[src/rtl/cmd_rsp_deserializer_if.sv]
// Signal bundle between the CMD-line response deserializer (slave) and the
// command sequencer / pad side that drives it (master).
interface cmd_rsp_deserializer_if;
    logic         cmd_i;
    logic         long_rsp_i;
    logic         start_listening_i;
    logic         receiving_o;
    logic         rsp_valid_o;
    logic         end_bit_err_o;
    logic [119:0] rsp_o;
    logic         crc_corr_o;

    modport master (
        output cmd_i, long_rsp_i, start_listening_i,
        input  receiving_o, rsp_valid_o, end_bit_err_o, rsp_o, crc_corr_o
    );

    modport slave (
        input  cmd_i, long_rsp_i, start_listening_i,
        output receiving_o, rsp_valid_o, end_bit_err_o, rsp_o, crc_corr_o
    );
endinterface

[src/rtl/cmd_rsp_deserializer.sv]
// SD CMD-line response deserializer: 48/136-bit frames, CRC7 and end-bit check.
// Optional macro SDHCI_RSP_CRC_CHECK_EN builds the CRC7 checker; otherwise crc_corr_o reports 1.
module cmd_rsp_deserializer (
    input  logic                  clk_i,
    input  logic                  rst_ni,
    input  logic                  clk_en_i,
    cmd_rsp_deserializer_if.slave bus,
    output logic [1:0]            state_o
);
    typedef enum logic [1:0] {
        IDLE       = 2'd0,
        WAIT_START = 2'd1,
        RECEIVE    = 2'd2,
        DONE       = 2'd3
    } state_t;

    state_t       state_q, state_d;
    logic         long_q;
    logic [7:0]   cnt_q;
    logic [126:0] shift_q;
    logic         receiving_q, rsp_valid_q, end_bit_err_q, crc_corr_q;
    logic [119:0] rsp_q;
    logic         arm, start_seen, shift_en, frame_end;
    logic [7:0]   last_cnt;

`ifdef SDHCI_RSP_CRC_CHECK_EN
    logic [6:0] crc_q;
    logic       crc_en;

    function automatic logic [6:0] crc7_step(input logic [6:0] c, input logic b);
        logic fb;
        fb = c[6] ^ b;
        return {c[5:3], c[2] ^ fb, c[1:0], fb};
    endfunction
`endif

    // Count value at which the end bit (bit 0) is being sampled.
    assign last_cnt = long_q ? 8'd135 : 8'd47;

    always_comb begin
        state_d    = state_q;
        arm        = 1'b0;
        start_seen = 1'b0;
        shift_en   = 1'b0;
        frame_end  = 1'b0;
`ifdef SDHCI_RSP_CRC_CHECK_EN
        crc_en     = 1'b0;
`endif
        if (clk_en_i) begin
            if (bus.start_listening_i) begin
                state_d = WAIT_START;
                arm     = 1'b1;
            end else begin
                case (state_q)
                    IDLE: state_d = IDLE;
                    WAIT_START: begin
                        if (!bus.cmd_i) begin
                            state_d    = RECEIVE;
                            start_seen = 1'b1;
                        end
                    end
                    RECEIVE: begin
                        shift_en = 1'b1;
`ifdef SDHCI_RSP_CRC_CHECK_EN
                        // Sampled bit index is N-1-cnt; CRC covers indices down to 8 (and up to 127 for R2).
                        crc_en = long_q ? ((cnt_q >= 8'd8) && (cnt_q <= 8'd127))
                                        : (cnt_q <= 8'd39);
`endif
                        if (cnt_q == last_cnt) begin
                            frame_end = 1'b1;
                            state_d   = DONE;
                        end
                    end
                    DONE:    state_d = IDLE;
                    default: state_d = IDLE;
                endcase
            end
        end
    end

    always_ff @(posedge clk_i or negedge rst_ni) begin
        if (!rst_ni) begin
            state_q       <= IDLE;
            long_q        <= 1'b0;
            cnt_q         <= 8'd0;
            shift_q       <= '0;
            receiving_q   <= 1'b0;
            rsp_valid_q   <= 1'b0;
            end_bit_err_q <= 1'b0;
            crc_corr_q    <= 1'b0;
            rsp_q         <= '0;
`ifdef SDHCI_RSP_CRC_CHECK_EN
            crc_q         <= 7'd0;
`endif
        end else if (clk_en_i) begin
            state_q     <= state_d;
            receiving_q <= (state_d == RECEIVE);
            rsp_valid_q <= (state_d == DONE);
            if (arm) begin
                long_q        <= bus.long_rsp_i;
                cnt_q         <= 8'd0;
                shift_q       <= '0;
                rsp_q         <= '0;
                end_bit_err_q <= 1'b0;
                crc_corr_q    <= 1'b0;
`ifdef SDHCI_RSP_CRC_CHECK_EN
                crc_q         <= 7'd0;
`endif
            end else if (start_seen) begin
                // A zero start bit leaves a zero-seeded CRC unchanged, so it is not fed in.
                cnt_q   <= 8'd1;
                shift_q <= {shift_q[125:0], bus.cmd_i};
            end else if (shift_en) begin
                cnt_q   <= cnt_q + 8'd1;
                shift_q <= {shift_q[125:0], bus.cmd_i};
`ifdef SDHCI_RSP_CRC_CHECK_EN
                if (crc_en) crc_q <= crc7_step(crc_q, bus.cmd_i);
`endif
                if (frame_end) begin
                    // shift_q[k] holds frame bit k+1 while the end bit is on cmd_i.
                    rsp_q         <= long_q ? shift_q[126:7] : {82'd0, shift_q[44:7]};
                    end_bit_err_q <= ~bus.cmd_i;
`ifdef SDHCI_RSP_CRC_CHECK_EN
                    crc_corr_q    <= (shift_q[6:0] == crc_q);
`else
                    crc_corr_q    <= 1'b1;
`endif
                end
            end
        end
    end

    assign bus.receiving_o   = receiving_q;
    assign bus.rsp_valid_o   = rsp_valid_q;
    assign bus.end_bit_err_o = end_bit_err_q;
    assign bus.rsp_o         = rsp_q;
    assign bus.crc_corr_o    = crc_corr_q;
    assign state_o           = state_q;
endmodule

[src/flat_wrapper.sv]
// flat-port wrapper written by rule: the top's interface ports become plain ports
module cmd_rsp_deserializer_flat 
  (clk_i, rst_ni, clk_en_i, state_o, bus_cmd_i, bus_long_rsp_i, bus_start_listening_i, bus_receiving_o, bus_rsp_valid_o, bus_end_bit_err_o, bus_rsp_o, bus_crc_corr_o);
  cmd_rsp_deserializer_if bus_i ();
  input  logic clk_i;
  input  logic rst_ni;
  input  logic clk_en_i;
  output logic [1:0] state_o;
  input wire logic [$bits(bus_i.cmd_i)-1:0] bus_cmd_i;
  input wire logic [$bits(bus_i.long_rsp_i)-1:0] bus_long_rsp_i;
  input wire logic [$bits(bus_i.start_listening_i)-1:0] bus_start_listening_i;
  output wire logic [$bits(bus_i.receiving_o)-1:0] bus_receiving_o;
  output wire logic [$bits(bus_i.rsp_valid_o)-1:0] bus_rsp_valid_o;
  output wire logic [$bits(bus_i.end_bit_err_o)-1:0] bus_end_bit_err_o;
  output wire logic [$bits(bus_i.rsp_o)-1:0] bus_rsp_o;
  output wire logic [$bits(bus_i.crc_corr_o)-1:0] bus_crc_corr_o;
  assign bus_i.cmd_i = bus_cmd_i;
  assign bus_i.long_rsp_i = bus_long_rsp_i;
  assign bus_i.start_listening_i = bus_start_listening_i;
  assign bus_receiving_o = bus_i.receiving_o;
  assign bus_rsp_valid_o = bus_i.rsp_valid_o;
  assign bus_end_bit_err_o = bus_i.end_bit_err_o;
  assign bus_rsp_o = bus_i.rsp_o;
  assign bus_crc_corr_o = bus_i.crc_corr_o;
  cmd_rsp_deserializer u_core (.clk_i(clk_i), .rst_ni(rst_ni), .clk_en_i(clk_en_i), .bus(bus_i), .state_o(state_o));
endmodule
[config.mk]
export PLATFORM = asap7
export DESIGN_NAME = cmd_rsp_deserializer_flat
export DESIGN_NICKNAME = d
export VERILOG_FILES = /design/src/rtl/cmd_rsp_deserializer_if.sv /design/src/rtl/cmd_rsp_deserializer.sv /design/src/flat_wrapper.sv
export SDC_FILE = /design/constraint.sdc
export NUM_CORES = 1
export LEC_CHECK = 0
export ABC_AREA = 1
export BUFFER_PORTS_ARGS = -buffer_cell BUFx2_ASAP7_75t_R
export CAP_MARGIN = 20
export CORE_ASPECT_RATIO = 1.2
export CORE_MARGIN = 1.2
export CORE_UTILIZATION = 61
export CORNER = TC
export CTS_CLUSTER_DIAMETER = 5
export DETAILED_ROUTE_END_ITERATION = 8
export PLACE_DENSITY = 0.93
export SYNTH_ARGS = -nofsm -noshare
export SYNTH_HDL_FRONTEND = slang
export SYNTH_SLANG_ARGS = --single-unit
[constraint.sdc]
# times in ps, capacitances in fF
create_clock -name clk_i -period 375 [get_ports clk_i]
set_clock_uncertainty 10 [all_clocks]
set_input_delay 37.5 -clock clk_i [delete_from_list [all_inputs] [get_ports clk_i]]
set_output_delay 37.5 -clock clk_i [all_outputs]
set_load 0.5 [all_outputs]
Word level (Yosys, flattened, before mapping). Index checks and enable logic that the tools add are counted.

Equality and inequality tests: 7. Muxes and demuxes: 38. Bitwise logic cells: 1. Multiply operators: 0. Shifts and indexed selects: 0. Reductions and logical operators: 8. $add $sub $neg: 1. Div/mod/pow operators: 0. Magnitude comparators: 0.

Operator list (count): $mux 120 (5); $mux 127 (3); $mux 8 (4); $mux 1 (21); $add 8x1->8 const B (1); $eq 2x2->1 const B (4); $eq 8x8->1 (1); $mux 2 (4); $pmux 2 s3 (1); $reduce_and 2->1 (2); $reduce_and 4->1 (1); $reduce_bool 2->1 (2); $reduce_bool 3->1 (1); $eq 2x1->1 const B (1); $logic_not 2->1 (1); $ne 2x1->1 const B (1); $reduce_or 2->1 (1); $not 1->1 (1).

Flip-flop bits (word level): 262. Bits in writable memories: 0. Memories: 0. Memory bits (read-only): 0. Latch bits: 0.

Longest topological paths before layout. Gate-level depths: netlist of run 1.

Word-level depth: 10. Mapped depth: 10. Depth with buffers taken out: 8.

Worst setup path after synthesis of run 1. Ideal clock, no wire load.

Path kind: register to register. Start: register u_core.cnt_q[3]. End: register u_core.rsp_q[110], in the netlist u_core.bus.rsp_o[110]. Required time: 343.3 ps. Cell stages (with the launch flop): 10. Library setup time: 21.7 ps. Slack: 88.3 ps. Clock period less this slack: 286.7 ps. Data arrival time: 255.0 ps. Cell sequence: DFFASRHQNx1 > INVx1 > NOR2x1 > AOI21x1 > NOR3x1 > AOI21x1 > BUFx10 > BUFx12f > NAND2x2 > NAND2x2.

Word-level cells in the longest chain between the ends: 7.

Ends and longest elaborated chain: from (decl) (RTL line cmd_rsp_deserializer.sv:19) `logic [7:0] cnt_q;`; from (signal assigned) (RTL line cmd_rsp_deserializer.sv:114) `cnt_q <= cnt_q + 8'd1;`; $eq 8x8->1 (RTL line cmd_rsp_deserializer.sv:69) `if (cnt_q == last_cnt) begin`; $mux 1 (RTL line cmd_rsp_deserializer.sv:69); $mux 1 (RTL line cmd_rsp_deserializer.sv:54) `case (state_q)`; $mux 1 (RTL line cmd_rsp_deserializer.sv:50) `if (bus.start_listening_i) begin`; $mux 1 (RTL line cmd_rsp_deserializer.sv:49) `if (clk_en_i) begin`; $reduce_bool 2->1 (no line); $reduce_and 4->1 (no line); to (signal assigned) (RTL line cmd_rsp_deserializer.sv:121) `rsp_q <= long_q ? shift_q[126:7] : {82'd0, shift_q[44:7]};`; to (decl) (RTL line cmd_rsp_deserializer.sv:22) `logic [119:0] rsp_q;`.

No other way between the ends. A chain may end at the register's enable or synchronous reset.

Final worst setup path of run 1.
Start: register u_core.state_q[0], in the netlist u_core.state_o[0]. End: register u_core.rsp_q[23], in the netlist u_core.bus.rsp_o[23].

Word-level cells in the longest chain between the ends: 6.

Ends and longest elaborated chain: from (decl) (RTL line cmd_rsp_deserializer.sv:17) `state_t state_q, state_d;`; from (signal assigned) (RTL line cmd_rsp_deserializer.sv:96) `state_q <= state_d;`; $eq 2x1->1 / $eq 2x2->1 (equally long branches) (RTL line cmd_rsp_deserializer.sv:54); $mux 1 (RTL line cmd_rsp_deserializer.sv:54); $mux 1 (RTL line cmd_rsp_deserializer.sv:50); $mux 1 (RTL line cmd_rsp_deserializer.sv:49); $ne 2x1->1 (no line) / $reduce_bool 2->1 (equally long branches); $reduce_and 4->1 (no line) *.

Every way passes the cells marked *; elsewhere a longest branch is shown, timed or not.

==> results of run 1 <==
-- layout make-up --
type                    instances  share of cell area, %
clock buffers                  49                   3.08
clock inverters                 7                  0.339
tie cells                     262                   4.85
flip-flops and latches        262                   42.0
multi-input cells             815                   37.0
repair buffers                175                   6.33
inverters                     242                   4.57
well taps                     148                   1.82
-- state kept, by name, summed over array words and instances (netlist names) --
name                      cells
u_core.bus.crc_corr_o         1
u_core.bus.end_bit_err_o      1
u_core.bus.receiving_o        1
u_core.bus.rsp_o            120
u_core.bus.rsp_valid_o        1
u_core.cnt_q                  8
u_core.long_q                 1
u_core.shift_q              127
u_core.state_o                2
-- path summary, 6_finish.rpt --
path,from,end,depth (start not counted)
min,rst_ni,u_core.bus.rsp_o[50],5
max reg2reg,u_core.state_o[0],u_core.bus.rsp_o[23],8
max in group asynchronous,rst_ni,u_core.shift_q[112],5
max,u_core.state_o[0],u_core.bus.rsp_o[23],8
min in group clk_i,clk_en_i,u_core.bus.rsp_valid_o,5
min reg2reg,u_core.bus.rsp_o[14],u_core.bus.rsp_o[14],1
-- metal layers --
layer | vias to the layer above | wire, um | GRT usage (%)
M1 | 4809 | - | -
M3 | 781 | 1930 | 22.3
M5 | 0 | 108 | 2.38
M4 | 125 | 375 | 2.38
M6 | 0 | 0 | 0
M7 | - | 0 | 0
M2 | 6911 | 1150 | 22.7
-- synth_stat cells --
cell	count	area, um^2
BUFx3_ASAP7_75t_R	15	1.31
OAI21x1_ASAP7_75t_R	128	14.9
NOR2x2_ASAP7_75t_R	2	0.292
BUFx10_ASAP7_75t_R	1	0.204
AND3x1_ASAP7_75t_R	72	6.30
BUFx4f_ASAP7_75t_R	3	0.350
AND2x2_ASAP7_75t_R	105	9.19
AOI21x1_ASAP7_75t_R	46	5.37
XOR2x2_ASAP7_75t_R	2	0.321
INVx1_ASAP7_75t_R	235	10.3
AO21x2_ASAP7_75t_R	15	1.53
AO21x1_ASAP7_75t_R	81	7.09
NAND3x1_ASAP7_75t_R	2	0.321
BUFx2_ASAP7_75t_R	53	3.86
NAND2x2_ASAP7_75t_R	163	23.8
INVx4_ASAP7_75t_R	2	0.175
NOR3x2_ASAP7_75t_R	1	0.292
NOR3x1_ASAP7_75t_R	2	0.321
BUFx6f_ASAP7_75t_R	12	1.75
TIEHIx1_ASAP7_75t_R	1	0.0437
OA21x2_ASAP7_75t_R	42	4.29
NAND2x1_ASAP7_75t_R	53	4.64
BUFx12f_ASAP7_75t_R	8	2.10
INVx2_ASAP7_75t_R	3	0.175
OR3x1_ASAP7_75t_R	1	0.0875
INVx3_ASAP7_75t_R	2	0.146
NOR2x1_ASAP7_75t_R	98	8.57
AND2x4_ASAP7_75t_R	1	0.146
DFFASRHQNx1_ASAP7_75t_R	262	99.3
OR5x1_ASAP7_75t_R	1	0.117
-- cell families (layout without fill, tap and decap cells) --
family	after synthesis	count (layout)	share of synthesized area [%]
compound gates	312	312	16.0
xor+xnor	2	2	0.155
buf+inv	334	473	9.82
flops	262	262	47.9
other cells	1	262	0.0211
simple gates	501	501	26.1
-- through the flow --
step	setup TNS [ps]	setup slack (ps)
after floorplan	0	88.3
after global placement	0	42.5
after detailed placement	0	28.9
after CTS	0	26.7
after global routing	0	2.22
final	-2.55	-0.715
-- what timing repair did --
| item | 4_1_cts | 5_1_grt |
|---|---|---|
| endpoints found under the hold margin | 105 | 0 |
| setup buffers | 0 | 0 |
| hold buffers | 15 | 0 |
-- worst reg2reg max path: stages (launching register included) --
cell                     delay, ps
DFFASRHQNx1_ASAP7_75t_R         73
INVx4_ASAP7_75t_R               18
NOR2x1_ASAP7_75t_R              17
AND2x4_ASAP7_75t_R              28
INVx3_ASAP7_75t_R               29
NOR3x2_ASAP7_75t_R              29
BUFx10_ASAP7_75t_R              34
NAND2x1_ASAP7_75t_R            111
OAI21x1_ASAP7_75t_R             18
-- cell usage in the layout, fill, tap and decap left out, types with 2 or more instances in the layout --
| master | count |
|---|---|
| NOR2x1_ASAP7_75t_R | 98 |
| BUFx10_ASAP7_75t_R | 5 |
| OAI21x1_ASAP7_75t_R | 128 |
| BUFx3_ASAP7_75t_R | 14 |
| OA21x2_ASAP7_75t_R | 42 |
| BUFx24_ASAP7_75t_R | 2 |
| BUFx8_ASAP7_75t_R | 33 |
| AO21x1_ASAP7_75t_R | 81 |
| INVx4_ASAP7_75t_R | 3 |
| AND3x1_ASAP7_75t_R | 72 |
| BUFx6f_ASAP7_75t_R | 11 |
| DFFASRHQNx1_ASAP7_75t_R | 262 |
| BUFx2_ASAP7_75t_R | 154 |
| INVx2_ASAP7_75t_R | 5 |
| BUFx4_ASAP7_75t_R | 5 |
| NOR2x2_ASAP7_75t_R | 2 |
| INVx3_ASAP7_75t_R | 6 |
| NOR3x1_ASAP7_75t_R | 2 |
| NAND3x1_ASAP7_75t_R | 2 |
| NAND2x2_ASAP7_75t_R | 163 |
| INVx1_ASAP7_75t_R | 233 |
| XOR2x2_ASAP7_75t_R | 2 |
| AND2x2_ASAP7_75t_R | 105 |
| NAND2x1_ASAP7_75t_R | 53 |
| AO21x2_ASAP7_75t_R | 15 |
| AOI21x1_ASAP7_75t_R | 46 |
| TIEHIx1_ASAP7_75t_R | 262 |
-- report_power, final --
part,switching [W],internal (W)
Sequential,0.0000329,0.000594
Combinational,0.000216,0.000124
Clock,0.000299,0.000370
==> impl_summary.md, run 1 <==
Layout
The antenna diode count is 0. The final layout contains 1798 nets. The fill cell instance count of the final layout is ~1500. The total area of multi-input combinational cells is just under 90 um^2. The share of final-layout standard cells stronger than drive strength 1 is 31.5%.

Once layout is complete, the cells apart from fillers number 1960. The area of all placed cells without fillers is 236 um^2. The signed area change from the synthesized netlist to the final layout is 14.1%.

Once layout is complete, the utilization of the core stands at 70.7%. The area taken by flip-flops and latches is between 90 and 100 um^2.

CTS
The clock sink count is 262. The clock reaches the later pin of the worst-skew pair after between 90 and 100 ps. CTS built an H-tree with a depth of 2. After clock tree synthesis, the clock-pin slew on the worst setup and hold paths is 15 ps. The maximum clock insertion buffer count is 3. TritonCTS built the clock tree. CTS placed an instance of BUFx4_ASAP7_75t_R at the clock tree root. The total CTS buffers is 34.

Placement
Summed over all nets, the half-perimeter wirelength after detailed placement is 2480 um. The placed instance count is 1889. The count of buffers from port buffering is between 100 and 150.

After detailed placement, the total cell area comes to between 200 and 250 um^2. Routability-driven placement finished with a final weighted congestion of 0.558.

Drt
The detailed-route DRC error count is 0. For this block, the initial DRC count from the detailed router was 329. The detailed router placed between 10000 and 15000 vias in this run. The number of search-and-repair iterations in the first detailed-routing pass is 4. The remaining antenna violation count after routing is 0.

Dividing the detail-routed wire length by the instance count gives 1.82 um. The sum of routed wire length over all layers is 3560 um. In the routed layout, each cell is associated on average with a via count of about 6.4.

Timing
The count of final max-slew check failures is 0. Of the available clock period, the critical path in the final layout requires 100%. For the pin with the worst max-slew slack, the measured transition is 306 ps.

The count of final hold-check violations came to 0. The hold slack is about 7.2 ps. Setup violations remaining at the end of the flow were counted as 5. Headroom to the max-slew limit came out at 4.28%.

The minimum setup slack in the final design is -0.715 ps. The maximum achievable frequency is 2660 MHz. The worst path in the final design needs a cycle of about 380 ps, including I/O delays and setup. Setup repair after global routing left no endpoint under its margin.

GRT
The wire length of the first global-routing pass is slightly below 6000 um. The overall fraction of global-route tracks in use is 10.2%. Entering global routing, the biggest net connects 99 pins. The total overflow reported by the global router is 0. The number of global-route vias before repair was ~12000.

Setup path
The setup check on the worst reg-to-reg path leaves a slack of -0.7 ps. The element type at the critical path end is a flip-flop. The maximum fanout along the worst path is 63. The signal on the critical path passes through INVx4, NOR2x1, AND2x4, INVx3, NOR3x2, BUFx10, NAND2x1, OAI21x1. The cell with the biggest individual delay on the critical path is DFFASRHQNx1_ASAP7_75t_R.

The kind of cell with the highest combined delay on the critical path is simple AND/OR/NAND/NOR gates. The nature of the critical path startpoint is a flip-flop. The number of buffer and inverter stages on the critical path is 3. The worst path required time is 449 ps. The stage delay of the slowest cell on the critical path is 73 ps.

The arrival time of the worst setup path is 450 ps. The critical path in this run is classified as reg2reg.

Floorplanning
The area of the core region is 334 um^2. For this design the top-level I/O count stands at 132. The starting utilization of the core area is 62.0%. After floorplanning, the core was divided into 74 placement rows. The vertical die dimension is between 20 and 25 um. The chip width is 19.2 um. The die footprint is 434 um^2.

Power
VDD sags by at most 0.00267 V. The power density over the cells is 6920 nW/um^2. The total power is 0.00164 W.

The leakage power figure is 183 nW.

Worst hold path
The type of the tightest min-delay check is in2async.

Flow run
The tool flagged a number of max-cap violations equal to 0.

Synth
The sequential element share of the synthesized area is between 40 and 50%. Dividing the synthesized area by the synthesized cell count gives 0.147 um^2. Synthesis handed over a netlist of around 1400 instances. The cell area after technology mapping is 207 um^2.

The number of synthesized register bits is 262. The number of warnings printed during yosys synthesis is 1. Counting distinct cell types in the post-synthesis netlist gives 30.

Status
The flow ran to the end, but the final reports show violations. The checks that failed: negative setup slack.
Note: power is estimated with default switching activity, not from simulation.
==> run 2: changes to the inputs <==
--- a/config.mk
+++ b/config.mk
@@ -8,7 +8,6 @@
 export ABC_AREA = 1
 export BUFFER_PORTS_ARGS = -buffer_cell BUFx2_ASAP7_75t_R
 export CAP_MARGIN = 20
-export CORE_ASPECT_RATIO = 1.2
 export CORE_MARGIN = 1.2
 export CORE_UTILIZATION = 61
 export CORNER = TC
==> run 2 against run 1 <==
The flow now finishes without violations. Sequential power is essentially flat. Clock power rose by 3.4%. Worst hold slack got worse by 1.8 ps. Global-route usage shrank 0.054 points. Wire length increased by 0.31%. Die area hardly changed. First-iteration DRC count is 29% lower. Non-clock buffer count shrank 5. Design area is 0.31% lower. Final cell count fell by 0.82%. Critical path type unchanged. Critical endpoint is now u_core.shift_q[77].
==> impl_summary.md, run 2 (synthesized netlist as in run 1, its figures left out) <==
Status
The flow ran to the end, and the final reports show no timing, DRC or antenna violations.

Setup path
The worst setup path is of the reg2reg kind. The slack of the worst reg-to-reg path was 10 ps (+10 ps). The worst path required time is 438 ps (-11 ps).

The endpoint of the most critical register-to-register path is u_core.shift_q[77]. The number of cell instances on the worst register-to-register path came to 8 (unchanged). The maximum fanout along the worst path is 79 (+25%). The stage delay of the slowest cell on the critical path is 71 ps (-2 ps). Traced cell by cell, the critical path runs through INVx4, NOR2x1, AND2x4, INVx3, NAND2x2, BUFx6f, AND2x2, AO21x2. The cell with the biggest individual delay on the critical path is DFFASRHQNx1_ASAP7_75t_R. The arrival time of the worst setup path came to 429 ps (-21 ps). The start of the worst register-to-register path is u_core.state_o[0]. The kind of cell with the highest combined delay on the critical path is simple AND/OR/NAND/NOR gates. The number of buffer and inverter stages on the critical path is 3 (unchanged). The nature of the critical path startpoint is a flip-flop. The worst setup path is captured at a flip-flop.

Drt
The sum of routed wire length over all layers is 3570 um (+0.31%). The detailed-routed wire length on M4 is 369 um (-1.6%). The number of vias per cell was 6.57 (+2.0%). The M3 wire length is 1940 um (+0.78%).

The detailed-route DRC error count is 0 (unchanged). The number of search-and-repair iterations in the first detailed-routing pass was 4 (unchanged). The mean routed wirelength per cell is 1.84 um (+1.1%). The wire length on M2 came to 1160 um (+0.52%). The number of DRC markers in iteration 0 is 232 (-29%). The via count of the routed design is 12800 (+1.2%). The remaining antenna violation count after routing is 0 (unchanged).

Timing
The measured slew at the worst slew-check pin is 262 ps (-44.7 ps). The minimum clock period after layout is 365 ps (-10.2 ps). The worst slew margin relative to its limit came to 18.3% (+14 points). The setup-violating endpoint count in the final report was 0 (-5).

The hold slack is 5.39 ps (-1.81 ps). Setup repair after global routing left no endpoint under its margin. The count of final max-slew check failures is 0 (unchanged). The maximum achievable frequency came to 2740 MHz (+2.8%). The count of final hold-check violations is 0 (unchanged).

The period utilization is 97.5% (-2.7 points). The final-layout setup total negative slack is 0 ps (+2.55 ps).

Layout
The signed area change from the synthesized netlist to the final layout is 13.7%. In the layout the commonest cells are DFFASRHQNx1_ASAP7_75t_R (262), TIEHIx1_ASAP7_75t_R (262), INVx1_ASAP7_75t_R (233). The antenna diode count came to 0 (unchanged). The area of all placed cells without fillers is 236 um^2 (-0.31%).

More flip-flops sit in one register than any other, and that register is u_core.shift_q. The share of final-layout standard cells stronger than drive strength 1 is 31.4% (-0.076 points). The flip-flop count of the largest register after layout is 127 (unchanged). The post-layout net count was 1794 (-0.22%).

Placement
The count of buffers from port buffering was 131 (unchanged). The placed cell area was 226 um^2 (-0.49%). The post-detailed-placement half-perimeter wirelength came to 2440 um (-1.7%). The global placement routability congestion was 0.543 (-2.6%).

CTS
The cell sitting at the root of the clock tree is a BUFx4_ASAP7_75t_R. The deepest level of the CTS H-tree is 2 (unchanged). The clock sink count was 262 (unchanged).

The maximum clock insertion buffer count is 3 (unchanged). TritonCTS built the clock tree. The total CTS buffers is 35 (+2.9%). The clock transition at the registers of the reported paths is 15 ps (about the same). The clock latency at the later pin of the worst-skew pair is 96 ps (about the same).

Worst hold path
The type of the tightest min-delay check is in2async.

GRT
The number of global-route vias before repair is 12400 (+2.5%). The largest net degree at the start of global routing is 88 (-11%). The overall fraction of global-route tracks in use is 10.1% (-0.054 points). The total overflow reported by the global router is 0 (unchanged). The wire length of the first global-routing pass is 5940 um (-0.29%).

Power
The largest vdd supply drop is 0.00232 V (-13%). The leakage power figure came to 183 nW (-0.21%). The power density over the cells is 7040 nW/um^2 (+1.7%).

Floorplanning
The starting utilization of the core area is 62.4% (+0.44 points). The number of placement rows is 67 (-9.5%). The I/O pin count is 132 (unchanged). The die footprint was 434 um^2 (about the same). The chip width is 20.8 um (+8.4%). The area of the core region is 332 um^2 (-0.70%). The vertical die dimension is 20.8 um (-7.8%).

Flow run
The count of maximum capacitance violations is 0 (unchanged).
run 2: changes by cell type in the layout (fill, tap and decap cells not counted), sizes merged:
| cell | change |
|---|---|
| BUF | -3 |
| CKINVDC | -1 |
| INV | +2 |
run 2: through the flow:
stage	setup slack, ps	instances	util (%)	total power (W)
2_1_floorplan	88.3	1673	-	0.000917
3_3_place_gp	49.3	1869	68.1	0.000965
3_5_place_dp	40.2	1869	68.1	0.000973
4_1_cts	40.4	1944	71.0	0.00166
5_1_grt	7.79	1944	71.0	0.00172
6_report	9.53	1944	71.0	0.00166
run 2: final cells by class:
cell class	instances	area, um^2
clock inverters	8	0.700
well taps	134	3.91
fillers	1516	96.4
clock buffers	51	7.67
repair buffers	170	14.3
flip-flops and latches	262	99.3
tie cells	262	11.5
multi-input cells	815	87.6
inverters	242	10.8
run 2: where the power goes:
| group | internal [W] | switching, W | leakage, nW |
|---|---|---|---|
| clock | 0.000391 | 0.000302 | 10.9 |
| combinational | 0.000123 | 0.000215 | 134 |
| sequential | 0.000595 | 0.0000327 | 38.1 |
| total | 0.00111 | 0.000550 | 183 |
run 2: tightest hold or removal path, delay by kind of cell:
kind	cells	cell delay (ps)
buf+inv	5	101
run 2: worst max-delay path by stage:
stage / from / endpoint / depth (start not counted)
6_report: u_core.state_o[0] / u_core.shift_q[77] / 8
5_1_grt: u_core.state_o[0] / u_core.shift_q[77] / 8
4_1_cts: u_core.cnt_q[7] / u_core.bus.rsp_o[17] / 9
3_5_place_dp: u_core.cnt_q[7] / u_core.bus.rsp_o[49] / 9
3_3_place_gp: u_core.state_o[0] / u_core.bus.rsp_o[48] / 8
2_1_floorplan: u_core.cnt_q[3] / u_core.bus.rsp_o[110] / 9
run 2: routing by layer:
metal / vias up / track usage (%) / share of wire (%)
M4: 132 / 2.53 / 10
M2: 7047 / 22.1 / 32
M5: 0 / 2.19 / 2.9
M6: 0 / 0 / 0
M1: 4803 / - / -
M3: 791 / 22.5 / 54
M7: - / 0 / 0
run 2: repair_timing:
action,4_1_cts,5_1_grt
setup buffers,0,0
hold buffers,16,0
hold endpoints to repair,80,0
==> run 3: changes to the inputs <==
==> constraint.sdc (replaced) <==
# times in ps, capacitances in fF
create_clock -name clk_i -period 380 [get_ports clk_i]
set_clock_uncertainty 10 [all_clocks]
set_input_delay 38 -clock clk_i [delete_from_list [all_inputs] [get_ports clk_i]]
set_output_delay 38 -clock clk_i [all_outputs]
set_load 0.5 [all_outputs]
==> run 3 against run 2 <==
Core utilization rose by 0.50 points. First-iteration DRC count grew 33%. Non-clock buffer count is 2 higher. Final cell count up 0.46%. Power rose by 3.4%. Wire length rose by 0.73%. Critical path depth stayed put.
==> impl_summary.md, run 3 (synthesized netlist as in run 1, its figures left out) <==
Power
The power density over the cells is 7230 nW/um^2 (+2.7%). The largest vdd supply drop is 0.00229 V (-1.6%). The part of the power in combinational logic was 19.5% (-0.9 points). The total power is 0.00172 W (+3.4%).

The share of total power in the clock network is 44.4% (+2.6 points). The leakage power figure was 185 nW (+1.2%). The switching power as a share of total power is 32.6% (-0.52 points).

The power share of the sequential group was 36.1% (-1.7 points). The cell-internal power is 0.00116 W (+4.2%). The switching power of the nets is 0.000560 W (+1.8%).

GRT
The number of global-route vias before repair is 12300 (-0.53%). The wire length of the first global-routing pass is 5980 um (+0.79%). The largest net degree at the start of global routing is 84 (-4.5%).

The total overflow reported by the global router is 0 (unchanged). The overall fraction of global-route tracks in use is 10.2% (+0.041 points).

Setup path
In this run the critical register-to-register path is captured at u_core.shift_q[17]. The number of cell instances on the worst register-to-register path is 8 (unchanged). The critical path goes through INVx4, NOR2x1, AND2x4, INVx3, NAND2x2, BUFx10, AND2x2, AO21x2. The cell with the biggest individual delay on the critical path is DFFASRHQNx1_ASAP7_75t_R. The stage delay of the slowest cell on the critical path is 74 ps (+3 ps). The number of buffer and inverter stages on the critical path is 3 (unchanged).

The worst setup path is of the reg2reg kind. The nature of the critical path startpoint is a flip-flop. STA classifies the critical path endpoint as a flip-flop.

The maximum fanout along the worst path is 80 (+1.3%). The kind of cell with the highest combined delay on the critical path is simple AND/OR/NAND/NOR gates. The slack of the worst reg-to-reg path is 16 ps (+6 ps). The start of the worst register-to-register path is u_core.state_o[0].

The arrival time of the worst setup path is 439 ps (+10 ps). The worst path required time is 455 ps (+16 ps).

Drt
The mean routed wirelength per cell is 1.84 um (+0.26%). The detailed-route DRC error count is 0 (unchanged). The remaining antenna violation count after routing is 0 (unchanged). The number of vias per cell is 6.59 (+0.28%).

The wire length on M2 is 1200 um (+3.8%). The detailed-routed wire length on M4 is 360 um (-2.4%). The number of search-and-repair iterations in the first detailed-routing pass came to 4 (unchanged). The number of DRC markers in iteration 0 came to 308 (+33%). The sum of routed wire length over all layers is 3600 um (+0.73%). The M3 wire length came to 1930 um (-0.31%). The via count of the routed design is 12900 (+0.74%).

Timing
The final-layout setup total negative slack came to 0 ps (unchanged). The maximum achievable frequency is 2750 MHz (+0.33%). The count of final hold-check violations is 0 (unchanged). The setup-violating endpoint count in the final report is 0 (unchanged). Setup repair after global routing left no endpoint under its margin. The minimum clock period after layout came to 364 ps (-1.21 ps). The measured slew at the worst slew-check pin is 207 ps (-54.4 ps). The count of final max-slew check failures came to 0 (unchanged). The period utilization came to 95.9% (-1.6 points).

The worst slew margin relative to its limit came to 35.3% (+17 points).

Floorplanning
The area of the core region is 332 um^2 (unchanged). The I/O pin count is 132 (unchanged). The vertical die dimension was 20.8 um (unchanged). The die footprint is 434 um^2 (unchanged). The starting utilization of the core area is 62.4% (unchanged). The number of placement rows was 67 (unchanged). The chip width came to 20.8 um (unchanged).

Status
The flow ran to the end, and the final reports show no timing, DRC or antenna violations.

Layout
In the layout the commonest cells are DFFASRHQNx1_ASAP7_75t_R (262), TIEHIx1_ASAP7_75t_R (262), INVx1_ASAP7_75t_R (233). The post-layout net count is 1798 (+0.22%). The area of all placed cells without fillers is 237 um^2 (+0.71%). The share of final-layout standard cells stronger than drive strength 1 came to 31.8% (+0.34 points). The flip-flop count of the largest register after layout was 127 (unchanged). The antenna diode count is 0 (unchanged). From synthesis to final layout, the design area changed by 14.5%.

The register name with the most flops is u_core.shift_q.

CTS
The maximum clock insertion buffer count is 3 (unchanged). The master cell of the clock root buffer is BUFx4_ASAP7_75t_R. The deepest level of the CTS H-tree came to 2 (unchanged).

The post-CTS setup buffer count is 0 (unchanged). The clock transition at the registers of the reported paths is 15 ps (about the same). The clock sink count came to 262 (unchanged). The clock latency at the later pin of the worst-skew pair is 95 ps (about the same). The TritonCTS clock tree is built. The total CTS buffers is 37 (+5.7%).

Placement
The count of buffers from port buffering was 131 (unchanged). The placed cell area is 226 um^2 (about the same). The global placement routability congestion is 0.543 (-0.11%).

The post-detailed-placement half-perimeter wirelength is 2390 um (-2.0%).

Worst hold path
The type of the tightest min-delay check is in2async.

Flow run
The count of maximum capacitance violations came to 0 (unchanged).
## run 3: cell count changes in the layout (fill, tap and decap cells not counted)
cell and change:
BUFx6f_ASAP7_75t_R -1, BUFx10_ASAP7_75t_R +4, BUFx8_ASAP7_75t_R +3, CKINVDCx5p33_ASAP7_75t_R +1, INVx4_ASAP7_75t_R -2, INVx5_ASAP7_75t_R +1
INVx3_ASAP7_75t_R +1, BUFx2_ASAP7_75t_R +2
## run 3: layer usage
| metal | vias to the layer above | share of wire [%] | GRT usage [%] |
|---|---|---|---|
| M7 | - | 0 | 0 |
| M6 | 0 | 0 | 0 |
| M1 | 4816 | - | - |
| M4 | 126 | 10 | 2.36 |
| M3 | 774 | 54 | 22.1 |
| M2 | 7152 | 33 | 23.1 |
| M5 | 0 | 2.9 | 2.09 |
## run 3: worst max path at each step
stage / from / to / slack, ps / cells past startpoint
after floorplan: u_core.cnt_q[3] / u_core.bus.rsp_o[110] / 93 / 9
after global placement: u_core.cnt_q[7] / u_core.bus.rsp_o[25] / 54 / 9
after detailed placement: u_core.cnt_q[7] / u_core.bus.rsp_o[48] / 48 / 9
after CTS: u_core.state_o[1] / u_core.shift_q[0] / 37 / 7
after global routing: u_core.cnt_q[7] / u_core.bus.rsp_o[32] / 23 / 9
final: u_core.state_o[0] / u_core.shift_q[17] / 16 / 8
## run 3: what timing repair did
item / 4_1_cts / 5_1_grt
hold buffers: 18 / 0
setup endpoints to repair: 0 / 0
hold endpoints to repair: 83 / 0
## run 3: tightest hold or removal path, cell delays in order
cell                delay, ps
BUFx2_ASAP7_75t_R          13
BUFx2_ASAP7_75t_R          16
BUFx2_ASAP7_75t_R          16
BUFx8_ASAP7_75t_R          23
BUFx6f_ASAP7_75t_R         34
## run 3: area by class of cell
| class | count | area [um^2] |
|---|---|---|
| clock buffer | 57 | 8.81 |
| tie | 262 | 11.5 |
| fill | 1538 | 94.7 |
| timing repair buffer | 172 | 14.5 |
| clock inverter | 9 | 1.02 |
| multi-input combinational | 815 | 87.6 |
| tap | 134 | 3.91 |
| inverter | 242 | 10.8 |
| sequential | 262 | 99.3 |
## run 3: metrics by stage
step	setup slack (ps)	hold slack (ps)	utilization, %	cells
2_1_floorplan	93.3	6.84	-	1673
3_3_place_gp	54.1	46.2	68.1	1869
3_5_place_dp	48.1	46.3	68.1	1869
4_1_cts	36.6	5.89	71.5	1953
5_1_grt	22.6	0.217	71.5	1953
6_report	15.7	2.31	71.5	1953
## run 3: power by group through the flow
stage,logic [W],clock network (W),registers (W)
floorplan,0.000279,0,0.000626
global placement,0.000323,0,0.000629
detailed placement,0.000330,0,0.000630
CTS,0.000335,0.000766,0.000619
global route,0.000355,0.000795,0.000621
finish,0.000335,0.000762,0.000619
